<file path="config.mk">
export PLATFORM = ihp-sg13g2
export DESIGN_NAME = delay_timer_sched
export DESIGN_NICKNAME = d
export VERILOG_FILES = /design/src/rtl/delay_timer_sched_pkg.sv /design/src/rtl/delay_timer_sched_rr_arbiter.sv /design/src/rtl/delay_timer_sched.sv
export SDC_FILE = /design/constraint.sdc
export NUM_CORES = 1
export LEC_CHECK = 0
export CAP_MARGIN = 20
export CELL_PAD_IN_SITES_DETAIL_PLACEMENT = 1
export CELL_PAD_IN_SITES_GLOBAL_PLACEMENT = 1
export CORE_MARGIN = 20
export CORE_UTILIZATION = 40
export CTS_BUF_LIST = sg13g2_buf_16
export CTS_CLUSTER_DIAMETER = 60
export DETAILED_ROUTE_END_ITERATION = 6
export DONT_BUFFER_PORTS = 1
export PLACE_DENSITY = 0.82
export RECOVER_POWER = 25
export SYNTH_ARGS = -nofsm -noshare
export SYNTH_HDL_FRONTEND = slang
export SYNTH_SLANG_ARGS = --single-unit
</file>
<file path="constraint.sdc">
create_clock -name clk -period 1.13 [get_ports clk]
set_input_delay 0.0565 -clock clk [delete_from_list [all_inputs] [get_ports clk]]
set_output_delay 0.0565 -clock clk [all_outputs]
set_load 0.02 [all_outputs]
</file>
<file path="src/rtl/delay_timer_sched_pkg.sv">
// rtl/delay_timer_sched_pkg.sv - shared types and round-robin search helper for delay_timer_sched
package delay_timer_sched_pkg;

    typedef enum logic [1:0] {IDLE, RUN, DONE} state_t;

    localparam int MAX_REQ   = 32;
    localparam int MAX_REQ_W = 5;

    // First set bit of req at or after ptr, wrapping at n_req-1; -1 when none.
    function automatic int next_rr_idx(input logic [MAX_REQ-1:0] req,
                                       input int n_req,
                                       input int ptr);
        int idx;
        idx = 0;
        next_rr_idx = -1;
        for (int k = MAX_REQ - 1; k >= 0; k--) begin
            if (k < n_req) begin
                idx = ptr + k;
                if (idx >= n_req) idx = idx - n_req;
                if (req[idx[MAX_REQ_W-1:0]]) next_rr_idx = idx;
            end
        end
    endfunction

endpackage

</file>
<file path="src/rtl/delay_timer_sched_rr_arbiter.sv">
// rtl/delay_timer_sched_rr_arbiter.sv - combinational round-robin winner selection
module rr_arbiter
    import delay_timer_sched_pkg::*;
#(
    parameter int N_REQ = 4,
    parameter int IDX_W = $clog2(N_REQ)
) (
    input  logic [N_REQ-1:0] req_i,
    input  logic [IDX_W-1:0] ptr_i,
    output logic             valid_o,
    output logic [IDX_W-1:0] idx_o
);

    logic [MAX_REQ-1:0] req_ext;
    int                 win;

    always_comb begin
        req_ext              = '0;
        req_ext[N_REQ-1:0]   = req_i;
        win                  = next_rr_idx(req_ext, N_REQ, int'(ptr_i));
        valid_o              = (win >= 0);
        idx_o                = win[IDX_W-1:0];
    end

endmodule

</file>
<file path="src/rtl/delay_timer_sched.sv">
// rtl/delay_timer_sched.sv - one shared delay counter time-multiplexed between N_REQ requesters
module delay_timer_sched
    import delay_timer_sched_pkg::*;
#(
    parameter  int N_REQ = 4,
    parameter  int W     = 8,
    localparam int IDX_W = $clog2(N_REQ)
) (
    input  logic                      clk,
    input  logic                      reset,
    input  logic [N_REQ-1:0]          req,
    input  logic [N_REQ-1:0][W-1:0]   req_delay,
    output logic [N_REQ-1:0]          grant,
    output logic [N_REQ-1:0]          done,
    output logic                      busy,
    output logic [IDX_W-1:0]          active_idx,
    output logic [W-1:0]              count
);

    state_t            state_q;
    logic [N_REQ-1:0]  grant_q, done_q;
    logic              busy_q;
    logic [IDX_W-1:0]  idx_q, ptr_q, ptr_d;
    logic [W-1:0]      count_q, delay_q;
    logic              arb_valid;
    logic [IDX_W-1:0]  arb_idx;

    function automatic logic [N_REQ-1:0] onehot(input logic [IDX_W-1:0] i);
        onehot = {{(N_REQ-1){1'b0}}, 1'b1} << i;
    endfunction

    rr_arbiter #(.N_REQ(N_REQ), .IDX_W(IDX_W)) u_arb (
        .req_i   (req),
        .ptr_i   (ptr_q),
        .valid_o (arb_valid),
        .idx_o   (arb_idx)
    );

    assign ptr_d = (idx_q == IDX_W'(N_REQ - 1)) ? '0 : idx_q + IDX_W'(1);

    always_ff @(posedge clk or posedge reset) begin
        if (reset) begin
            state_q <= IDLE;
            grant_q <= '0;
            done_q  <= '0;
            busy_q  <= 1'b0;
            idx_q   <= '0;
            ptr_q   <= '0;
            count_q <= '0;
            delay_q <= '0;
        end else begin
            case (state_q)
                IDLE: begin
                    done_q <= '0;
                    if (arb_valid) begin
                        state_q <= RUN;
                        idx_q   <= arb_idx;
                        delay_q <= req_delay[arb_idx];
                        count_q <= '0;
                        grant_q <= onehot(arb_idx);
                        busy_q  <= 1'b1;
                    end else begin
                        grant_q <= '0;
                        busy_q  <= 1'b0;
                    end
                end
                RUN: begin
                    // Withdrawal beats expiry when both happen on the same edge.
                    if (!req[idx_q]) begin
                        state_q <= IDLE;
                        grant_q <= '0;
                        busy_q  <= 1'b0;
                        ptr_q   <= ptr_d;
                    end else if (count_q == delay_q) begin
                        state_q <= DONE;
                        grant_q <= '0;
                        done_q  <= onehot(idx_q);
                        ptr_q   <= ptr_d;
                    end else begin
                        count_q <= count_q + W'(1);
                    end
                end
                DONE: begin
                    state_q <= IDLE;
                    done_q  <= '0;
                    busy_q  <= 1'b0;
                end
                default: begin
                    state_q <= IDLE;
                    grant_q <= '0;
                    done_q  <= '0;
                    busy_q  <= 1'b0;
                end
            endcase
        end
    end

    assign grant      = grant_q;
    assign done       = done_q;
    assign busy       = busy_q;
    assign active_idx = idx_q;
    assign count      = count_q;

endmodule

</file>
# Word level (Yosys, flattened, before mapping)
# Cells that the tools add are included.
word_totals:
  register_bits: 31
  out_inout_bits: 19
op_classes:
  n_addsub: 9
  order_cmp: 11
  eq_ne: 11
  shifts: 2
  n_mux: 41
  bitwise: 1
  reduce_logical: 8
op_table:
  columns: ["operator", "count"]
  rows:
  - ["$mux W32", 8]
  - ["$ge A32 B4 Y1 const B", 3]
  - ["$sub A32 B4 Y32 const B", 3]
  - ["$ge A32 B1 Y1 const B", 1]
  - ["$mux W8", 4]
  - ["$lt A5 B6 Y1 const B", 4]
  - ["$mux W4", 6]
  - ["$bmux W1 S5", 4]
  - ["$bmux W8 S2", 1]
  - ["$pmux W8 S2", 1]
  - ["$mux W2", 6]
  - ["$pmux W4 S3", 1]
  - ["$ne A2 B2 Y1 const B", 5]
  - ["$reduce_and A2 Y1", 5]
  - ["$add A8 B1 Y8 const B", 1]
  - ["$eq A8 B8 Y1", 1]
  - ["$shl A1 B2 Y4 const A", 2]
  - ["$mux W1", 7]
  - ["$add A2 B2 Y3 const B", 2]
  - ["$lt A2 B3 Y1 const B", 2]
  - ["$eq A2 B2 Y1 const B", 2]
  - ["$pmux W2 S2", 1]
  - ["$reduce_and A4 Y1", 1]
  - ["$sub A2 B3 Y4 const B", 1]
  - ["other kinds (11)", 11]

# Depth between registers and ports, before layout
# Gate-level depths: netlist of run 1.
depth:
  word_depth: 12
  mapped_depth: 8
  ltp_nobuf: 5

# By module
# A second synthesis of run 1 with hierarchy kept.
hier_totals:
  hier_cells: 168
  area_unflattened_um2: 3267.7
modules_own_cells:
  columns: ["module", "instances", "cells_per_inst", "area_per_inst_um2"]
  rows:
  - ["delay_timer_sched", 1, 153, 3126.1]
  - ["rr_arbiter", 1, 15, 141.5]

# Worst setup path after synthesis of run 1
# Ideal clock, no wire load.
synth_path:
  kind: "register -> register"
  start: "register idx_q[0], in the netlist active_idx[0]"
  end: "register count_q[6], in the netlist count[6]"
  setup_ps: 122
  t_arrival_ps: 1055
  t_required_ps: 1008
  path_slack_ps: -47
  stages_incl_launch_ff: 6
  path_buffers: 0
  cell_sequence: "dfrbpq_1 mux4_1 nand2_1 a21oi_2 and3_1 mux2_1"
synth_via:
  elab_chain_len: 4
synth_rtl:
  columns: ["item", "line", "rtl"]
  rows:
  - ["start, declared", "delay_timer_sched.sv:23", "logic [IDX_W-1:0] idx_q, ptr_q, ptr_d;"]
  - ["start signal, assigned", "delay_timer_sched.sv:57", "idx_q <= arb_idx;"]
  - ["$bmux W1 S2", "delay_timer_sched.sv:69", "if (!req[idx_q]) begin"]
  - ["$mux W1 (not written as such)", "delay_timer_sched.sv:69", null]
  - ["$ne A2 B2 Y1 (no source line)", null, null]
  - ["$reduce_and A4 Y1 (no source line)", null, null]
  - ["end signal, assigned", "delay_timer_sched.sv:80", "count_q <= count_q + W'(1);"]
  - ["end, declared", "delay_timer_sched.sv:24", "logic [W-1:0] count_q, delay_q;"]
# No other way between the ends. The select of a mux whose other input is x is not followed.
# A chain may end at the register's enable or synchronous reset.

# Worst setup path after layout of run 1
layout_path:
  start: "register count_q[1], in the netlist count[1]"
  end: "register count_q[1], in the netlist count[1]"
layout_via:
  elab_chain_len: 4
  word_cells_on_any_way: 7
  cone_classes: "add/sub: 1; eq/ne: 2; mux: 3; reduce/logical: 1"
layout_rtl:
  columns: ["item", "line", "rtl"]
  rows:
  - ["$add A8 B1 Y8", "delay_timer_sched.sv:80", null]
  - ["$mux W8", "delay_timer_sched.sv:74", "end else if (count_q == delay_q) begin"]
  - ["$mux W8", "delay_timer_sched.sv:69", null]
  - ["$pmux W8 S2", "delay_timer_sched.sv:52", "case (state_q)"]
# Several ways; a longest one is shown, not always the timed one. The select of a mux whose other input is x is not followed.

==> impl_metrics.toml, run 1 <==
[timing]
worst_pin_slew_ps = 227
holdWs_ps = 18.5
max_freq_mhz = 869
setup-tns-final_ps = -97.3
slew_headroom = 0.909
rsz0062_at_grt = "yes"
min_period_over_period = 1.02
skew_ps = 4.52
min_period_ps = 1150
setup_viol = 7
drv_fanout = 0
final.setup.worst_slack_ps = -20.8
hold_viol_final = 0
slew_viol_final = 0

[power_and_ir_drop]
p_leak_nw = 228
vdd_ir_drop_max_uv = 12900
power_density_nw_per_um2 = 1300

[yosys]
synth_area_leader_cell = "dfrbpq_1"
yosysUniqueCellTypes = 31
synth_cells = 218
yosys-top-cells-area = "dfrbpq_1 45%, o21ai_1 7.0%, nand2_1 5.2%"
synth_warnings = 1
ys_ff_latch = 31
synth.yosys.seq_area_share = 0.449
syn_area_um2 = 3380
synth_nets = 256
avgSynthCellArea_um2 = 15.5
synthFlopType = "dfrbpq_1"
synth_top_cell_area_share = 0.449

[global_routing]
metal3_usage = 0.0993
grt_antenna_before_repair = 0
metal2_usage = 0.183
grt_pass1_vias = 1826
grt.busiest_layer = "Metal2"
grtUsagemetal4 = 0
grt_pass1_wl_um = 12800
grt_max_degree = 9
grt_util_all_layers = 0.0679
overflow = 0

[worst_setup_path]
start_kind = "register"
crit_fanout = 6
path_cells = "xor2_1 -> nor4_2 -> a21oi_2 -> buf_2 -> a21o_1 -> o21ai_1"
worstPathArrival_ps = 1170
path_buf_inv = 1
slowest_delay_ps = 220
crit_family = "compound AO/OA/AOI/OAI gates"
path_class = "reg2reg"
worstPathRequired_ps = 1150
critPathCaptureType = "register"
crit_slowest_cell = "nor4_2"

[floorplan]
die_area_um2 = 17400
coreArea_um2 = 7970
row_count = 23
n_tap_cell = 0
ioPinCount = 57
die_h_um = 132
fp.dieW_um = 132
initial_core_util = 0.424

[clocking]
cts_tree = "done"
path_clk_slew_ps = 20
cts_sinks = 31
h-tree-depth = 3
clockRootBuffer = "buf_16"
clock_path_buffers = 2
clock_latency_ps = 160
cts_buffers = 9

[place]
port_buffers = 0
postPlaceCellArea_um2 = 3620
hpwl_um = 6580
routabilityCongestion = 0.543

[status]
status = "finished, violations left"
violations = "setup timing"

[cells_and_area]
final_common_cell = "buf_1"
layout_common_cells = "44 x buf_1, 28 x inv_1, 26 x o21ai_1"
drive_gt1_frac = 0.172
fin_nets = 318
syn_to_final_growth_pct = 26.8
finalInstanceArea_um2 = 4290
post-route-util = 0.538
antennaDiodeCount = 0

[route]
drt-pass1-iter-count = 4
via_count = 1747
drt_wl_total_um = 8560
dr.first_iter.drc_count = 98
wl_per_cell_um = 30.0
drc = 0
vias_per_cell = 6.13
antenna_left = 0

[worst_hold_path]
hp-class = "in2reg"

[run]
drv_cap = 0
## worst paths after layout
path,cells past startpoint,end,slack [ps],start
max,6,count[1]$_DFFE_PP0P_,-20,count[1]$_DFFE_PP0P_
min,2,delay_q[0]$_DFFE_PP0P_,20,req_delay[0]
max reg2reg,6,count[1]$_DFFE_PP0P_,-20,count[1]$_DFFE_PP0P_
min reg2reg,2,delay_q[3]$_DFFE_PP0P_,330,delay_q[3]$_DFFE_PP0P_
max in group asynchronous,2,delay_q[1]$_DFFE_PP0P_,680,reset
min in group asynchronous,1,state_q[1]$_DFFE_PP0P_,150,reset
## repair_timing
action                                  4_1_cts  5_1_grt
hold buffers                                  0        0
setup buffers                                 2       15
pin swaps                                     6       22
endpoints found under the setup margin       17       27
hold endpoints to repair                      0        0
resized for setup                             8       18
## state kept, by name, summed over array words and instances, names as in the netlist
signal / flops
ptr_q: 2
count: 8
done: 4
delay_q: 8
active_idx: 2
state_q: 2
busy: 1
grant: 4
## cells by family (layout without fill, tap and decap cells)
family          after synthesis  after routing  share of synthesized area
simple gates                 85             85                      0.227
compound gates               55             55                      0.170
flops                        31             31                      0.449
buf+inv                      31             98                     0.0714
xor+xnor                      8              8                     0.0343
mux                           8              8                     0.0488
## where the power goes
part / switching, mW / total, mW / internal, mW
logic: 0.952 / 1.72 / 0.771
clock network: 0.413 / 1.59 / 1.17
registers: 0.250 / 2.26 / 2.01
## area by class of cell
cell class | count | area, um^2
clock buffers | 9 | 408
clock inverters | 7 | 38.1
fillers | 550 | 3680
inverters | 21 | 114
multi-input cells | 156 | 1640
flip-flops and latches | 31 | 1540
repair buffers | 61 | 543
## cells in the mapped netlist (all sizes together), types with 3 or more instances
cell type	n
a21o	5
a21oi	14
nand4	8
nand2b	4
and2	6
nand3	6
nand2	24
buf	10
nor2b	6
mux2	7
xor2	8
nor4	3
a221oi	9
inv	21
nor2	18
dfrbpq	31
o21ai	26
## through the flow
step | setup WS, ps | cells | total power, mW
2_1_floorplan | 1.99 | 218 | 3.27
3_3_place_gp | -8.85 | 252 | 3.67
3_5_place_dp | -34.0 | 252 | 3.72
4_1_cts | -12.9 | 270 | 5.38
5_1_grt | -78.2 | 285 | 5.83
6_report | -20.8 | 285 | 5.57
## per-layer routing
layer   up-vias  wire length (um)
Metal1      915                 -
Metal2      798              4840
Metal3       34              3580
Metal4        0               140
Metal5        -                 0
No activity file was read; power rests on OpenSTA's default activity.
==> run 2, diff against run 1 <==
--- a/config.mk
+++ b/config.mk
@@ -14,7 +14,7 @@
 export CTS_CLUSTER_DIAMETER = 60
 export DETAILED_ROUTE_END_ITERATION = 6
 export DONT_BUFFER_PORTS = 1
-export PLACE_DENSITY = 0.82
+export PLACE_DENSITY = 0.79
 export RECOVER_POWER = 25
 export SYNTH_ARGS = -nofsm -noshare
 export SYNTH_HDL_FRONTEND = slang
==> constraint.sdc (replaced) <==
create_clock -name clk -period 1.3 [get_ports clk]
set_input_delay 0.065 -clock clk [delete_from_list [all_inputs] [get_ports clk]]
set_output_delay 0.065 -clock clk [all_outputs]
set_load 0.02 [all_outputs]
==> impl_metrics.toml, run 2 (synthesis results as in run 1) <==
[status]
status = "complete, no violations"

[global_routing]
grt_util_all_layers = 0.0653
grt_pass1_wl_um = 12300
grt_max_degree = 9
overflow = 0
grt_antenna_before_repair = 0
grt_pass1_vias = 1788

[clocking]
clockRootBuffer = "buf_16"
h-tree-depth = 3
path_clk_slew_ps = 20
cts_sinks = 31
cts_buffers = 9
cts_tree = "done"
clock_latency_ps = 160
clock_path_buffers = 2

[route]
routed-wl-metal3_um = 3360
drc = 0
via_count = 1630
drt_wl_total_um = 7920
wl_metal2_um = 4500
dr.first_iter.drc_count = 75
wl_per_cell_um = 30.5
vias_per_cell = 6.27
wl_metal4_um = 57
antenna_left = 0
drt-pass1-iter-count = 4

[worst_setup_path]
slowest_delay_ps = 230
timing.rr.start = "count[0]$_DFFE_PP0P_"
worstPathArrival_ps = 1210
cp-startpoint = "count[0]$_DFFE_PP0P_"
start_kind = "register"
crit_fanout = 8
path_cells = "xor2_1 -> nor4_2 -> a21oi_2 -> buf_2 -> nand2b_1 -> o21ai_1"
crit_slowest_cell = "nor4_2"
critPathCaptureType = "register"
rrSetupSlack_ps = 110
worstPathRequired_ps = 1320
r2r_cells = 6
path_class = "reg2reg"
worstReg2RegEnd = "count[0]$_DFFE_PP0P_"
critPathCapture = "count[0]$_DFFE_PP0P_"

[floorplan]
coreArea_um2 = 7970
fp.dieW_um = 132
initial_core_util = 0.424
row_count = 23
n_tap_cell = 0
ioPinCount = 57
die_h_um = 132
die_area_um2 = 17400

[cells_and_area]
final_common_cell = "buf_1"
drive_gt1_frac = 0.0769
syn_to_final_growth_pct = 18.2
layout_common_cells = "37 x buf_1, 31 x dfrbpq_1, 26 x o21ai_1"
fin_nets = 299
antennaDiodeCount = 0
finalInstanceArea_um2 = 4000

[timing]
slew_viol_final = 0
hold_viol_final = 0
skew_ps = 2.29
setup_viol = 0
min_period_ps = 1190
min_period_over_period = 0.914
max_freq_mhz = 842
worst_pin_slew_ps = 283
drv_fanout = 0
final.setup.worst_slack_ps = 112
slew_headroom = 0.887
holdWs_ps = 20.2

[power_and_ir_drop]
power_mw = 4.57
p_leak_nw = 246
power_density_nw_per_um2 = 1140
vdd_ir_drop_max_uv = 6580

[place]
place_ws_ps = 95.6
postPlaceCellArea_um2 = 3560
routabilityCongestion = 0.538
hpwl_um = 6450
port_buffers = 0

[run]
drv_cap = 0

[worst_hold_path]
hp-class = "in2reg"
run 2: area by class of cell:
class	count	area, um^2
fillers	555	3970
multi-input cells	156	1620
clock buffers	9	408
clock inverters	1	5.44
flip-flops and latches	31	1520
repair buffers	42	328
inverters	21	114
run 2: per-stage QoR:
stage	setup TNS, ps	utilization	cells
after global placement	0	0.447	247
final	0	0.501	260
after floorplan	0	-	218
after CTS	0	0.499	257
after global routing	-5.18	0.501	260
after detailed placement	0	0.447	247
run 2: per-layer routing:
metal   part of all wire  track usage
Metal4            0.0072            0
Metal3              0.42       0.0981
Metal5                 0            0
Metal2              0.57        0.173
run 2: where the power goes:
part	internal [mW]	total (mW)	switching, mW
combinational	0.525	1.28	0.751
clock	1.00	1.36	0.352
sequential	1.73	1.93	0.205
total	3.26	4.57	1.31
run 2: worst min-delay path by stage:
| stage | slack [ps] | end | start | cells after the start |
|---|---|---|---|---|
| 2_1_floorplan | 170 | delay_q[0]$_DFFE_PP0P_ | req_delay[0] | 2 |
| 3_3_place_gp | 180 | delay_q[1]$_DFFE_PP0P_ | req_delay[1] | 2 |
| 3_5_place_dp | 180 | delay_q[3]$_DFFE_PP0P_ | req_delay[3] | 2 |
| 4_1_cts | 10 | delay_q[3]$_DFFE_PP0P_ | req_delay[3] | 2 |
| 5_1_grt | 10 | delay_q[3]$_DFFE_PP0P_ | req_delay[3] | 2 |
| 6_report | 20 | delay_q[3]$_DFFE_PP0P_ | req_delay[3] | 2 |
run 2: what timing repair did:
| action | in CTS | in global routing |
|---|---|---|
| resized for setup | 0 | 1 |
| setup buffers | 0 | 4 |
| hold buffers | 0 | 0 |
| endpoints found under the setup margin | 0 | 5 |
run 2: worst max-delay path: cells and delay by family (launching register included):
| kind | cells | cell delay [ps] |
|---|---|---|
| and+or+nand+nor | 2 | 330 |
| AOI/OAI and AO/OA | 2 | 270 |
| DFF | 1 | 190 |
| buffers and inverters | 1 | 140 |
| xor gates and xnor gates | 1 | 130 |
==> run 3, diff against run 2 <==
--- a/config.mk
+++ b/config.mk
@@ -16,6 +16,7 @@
 export DONT_BUFFER_PORTS = 1
 export PLACE_DENSITY = 0.79
 export RECOVER_POWER = 25
+export SKIP_CTS_REPAIR_TIMING = 1
 export SYNTH_ARGS = -nofsm -noshare
 export SYNTH_HDL_FRONTEND = slang
 export SYNTH_SLANG_ARGS = --single-unit
==> constraint.sdc (replaced) <==
create_clock -name clk -period 1.3 [get_ports clk]
set_input_delay 0.26 -clock clk [delete_from_list [all_inputs] [get_ports clk]]
set_output_delay 0.26 -clock clk [all_outputs]
set_load 0.02 [all_outputs]
==> impl_metrics.toml, run 3 (synthesis results as in run 1) <==
[worst_setup_path]
rrSetupSlack_ps = 90
path_class = "reg2reg"
critPathCapture = "count[6]$_DFFE_PP0P_"
worstPathRequired_ps = 1340
r2r_cells = 5
critPathCaptureType = "register"
start_kind = "register"
worstPathArrival_ps = 1250
timing.rr.start = "count[0]$_DFFE_PP0P_"
cp-startpoint = "count[0]$_DFFE_PP0P_"
crit_fanout = 5
worstReg2RegEnd = "count[6]$_DFFE_PP0P_"

[clocking]
cts_sinks = 31
h-tree-depth = 3
clock_path_buffers = 2
clockRootBuffer = "buf_16"
cts_buffers = 9
path_clk_slew_ps = 20
clock_latency_ps = 160
cts_tree = "done"

[route]
dr.first_iter.drc_count = 113
wl_per_cell_um = 31.6
drt-pass1-iter-count = 4
drt_wl_total_um = 8320
via_count = 1686
drc = 0
antenna_left = 0
vias_per_cell = 6.41

[global_routing]
overflow = 0
grt_antenna_before_repair = 0
grt_util_all_layers = 0.0673
grt_pass1_wl_um = 12600
grt_max_degree = 9
grt_pass1_vias = 1767

[cells_and_area]
syn_to_final_growth_pct = 19.5
layout_common_cells = "40 x buf_1, 31 x dfrbpq_1, 26 x o21ai_1"
final_common_cell = "buf_1"
drive_gt1_frac = 0.0798
antennaDiodeCount = 0
fin_nets = 302
instances_no_fill = 263

[timing]
max_freq_mhz = 829
slew_viol_final = 0
drv_fanout = 0
final.setup.worst_slack_ps = 93.6
min_period_over_period = 0.928
setup_viol = 0
min_period_ps = 1210
hold_viol_final = 0
slew_headroom = 0.869
skew_ps = 3.10
worst_pin_slew_ps = 327

[place]
place_ws_ps = 62.8
port_buffers = 0
hpwl_um = 6480
dp_cells = 244
routabilityCongestion = 0.544

[power_and_ir_drop]
p_clk_frac = 0.294
p_sw_frac = 0.287
vdd_ir_drop_max_uv = 10900
pwr-share-seq = 0.422
p_leak_nw = 245
power.switching_mw = 1.32
p_int_mw = 3.28
power_density_nw_per_um2 = 1140
p_comb_frac = 0.284

[floorplan]
die_area_um2 = 17400
coreArea_um2 = 7970
n_tap_cell = 0
die_h_um = 132
initial_core_util = 0.424
row_count = 23
ioPinCount = 57
fp.dieW_um = 132

[run]
drv_cap = 0

[worst_hold_path]
hp-class = "in2reg"

[status]
status = "complete, no violations"
[run 3: cell types whose count changed in the layout (fill, tap and decap cells not counted), sizes merged]
| cell | delta |
|---|---|
| buf | +3 |
[run 3: power groups by stage]
stage	combinational [mW]	clock, mW	sequential [mW]
after global routing	1.45	1.40	1.98
after detailed placement	1.24	0	1.96
after floorplan	0.882	0	1.95
after CTS	1.28	1.36	1.95
final	1.31	1.35	1.94
after global placement	1.21	0	1.95
[run 3: worst min path at each step]
| stage | cells after the start | start | to |
|---|---|---|---|
| 6_report | 2 | req_delay[5] | delay_q[5]$_DFFE_PP0P_ |
| 2_1_floorplan | 2 | delay_q[0]$_DFFE_PP0P_ | delay_q[0]$_DFFE_PP0P_ |
| 3_5_place_dp | 2 | delay_q[5]$_DFFE_PP0P_ | delay_q[5]$_DFFE_PP0P_ |
| 4_1_cts | 2 | req_delay[5] | delay_q[5]$_DFFE_PP0P_ |
| 5_1_grt | 2 | req_delay[1] | delay_q[1]$_DFFE_PP0P_ |
| 3_3_place_gp | 2 | delay_q[2]$_DFFE_PP0P_ | delay_q[2]$_DFFE_PP0P_ |
[run 3: area by class of cell]
cell class | instances | area (um^2)
clock buffer | 9 | 408
clock inverter | 1 | 5.44
fill | 546 | 3930
inverter | 21 | 114
multi-input combinational | 156 | 1630
sequential | 31 | 1520
timing repair buffer | 45 | 365
[run 3: critical path: stages, from the launching register on]
cell and delay (ps):
dfrbpq_1 190, buf_1 190, and2_1 190, and4_1 210, and3_1 150, mux2_1 160
[run 3: per-layer routing]
metal   routed length (um)  GRT usage  share of wire
Metal2                4800      0.184           0.58
Metal3                3340     0.0966           0.40
Metal4                 175          0          0.021
Metal5                   0          0              0
[run 3: per-stage QoR]
stage	TNS, ps	instance area (um^2)	power [mW]	utilization	hold WS, ps
after floorplan	0	3380	2.83	-	294
after global placement	0	3550	3.16	0.446	311
after detailed placement	0	3550	3.20	0.446	322
after CTS	0	3970	4.59	0.498	206
after global routing	-14.4	4040	4.83	0.507	213
final	0	4040	4.61	0.507	210
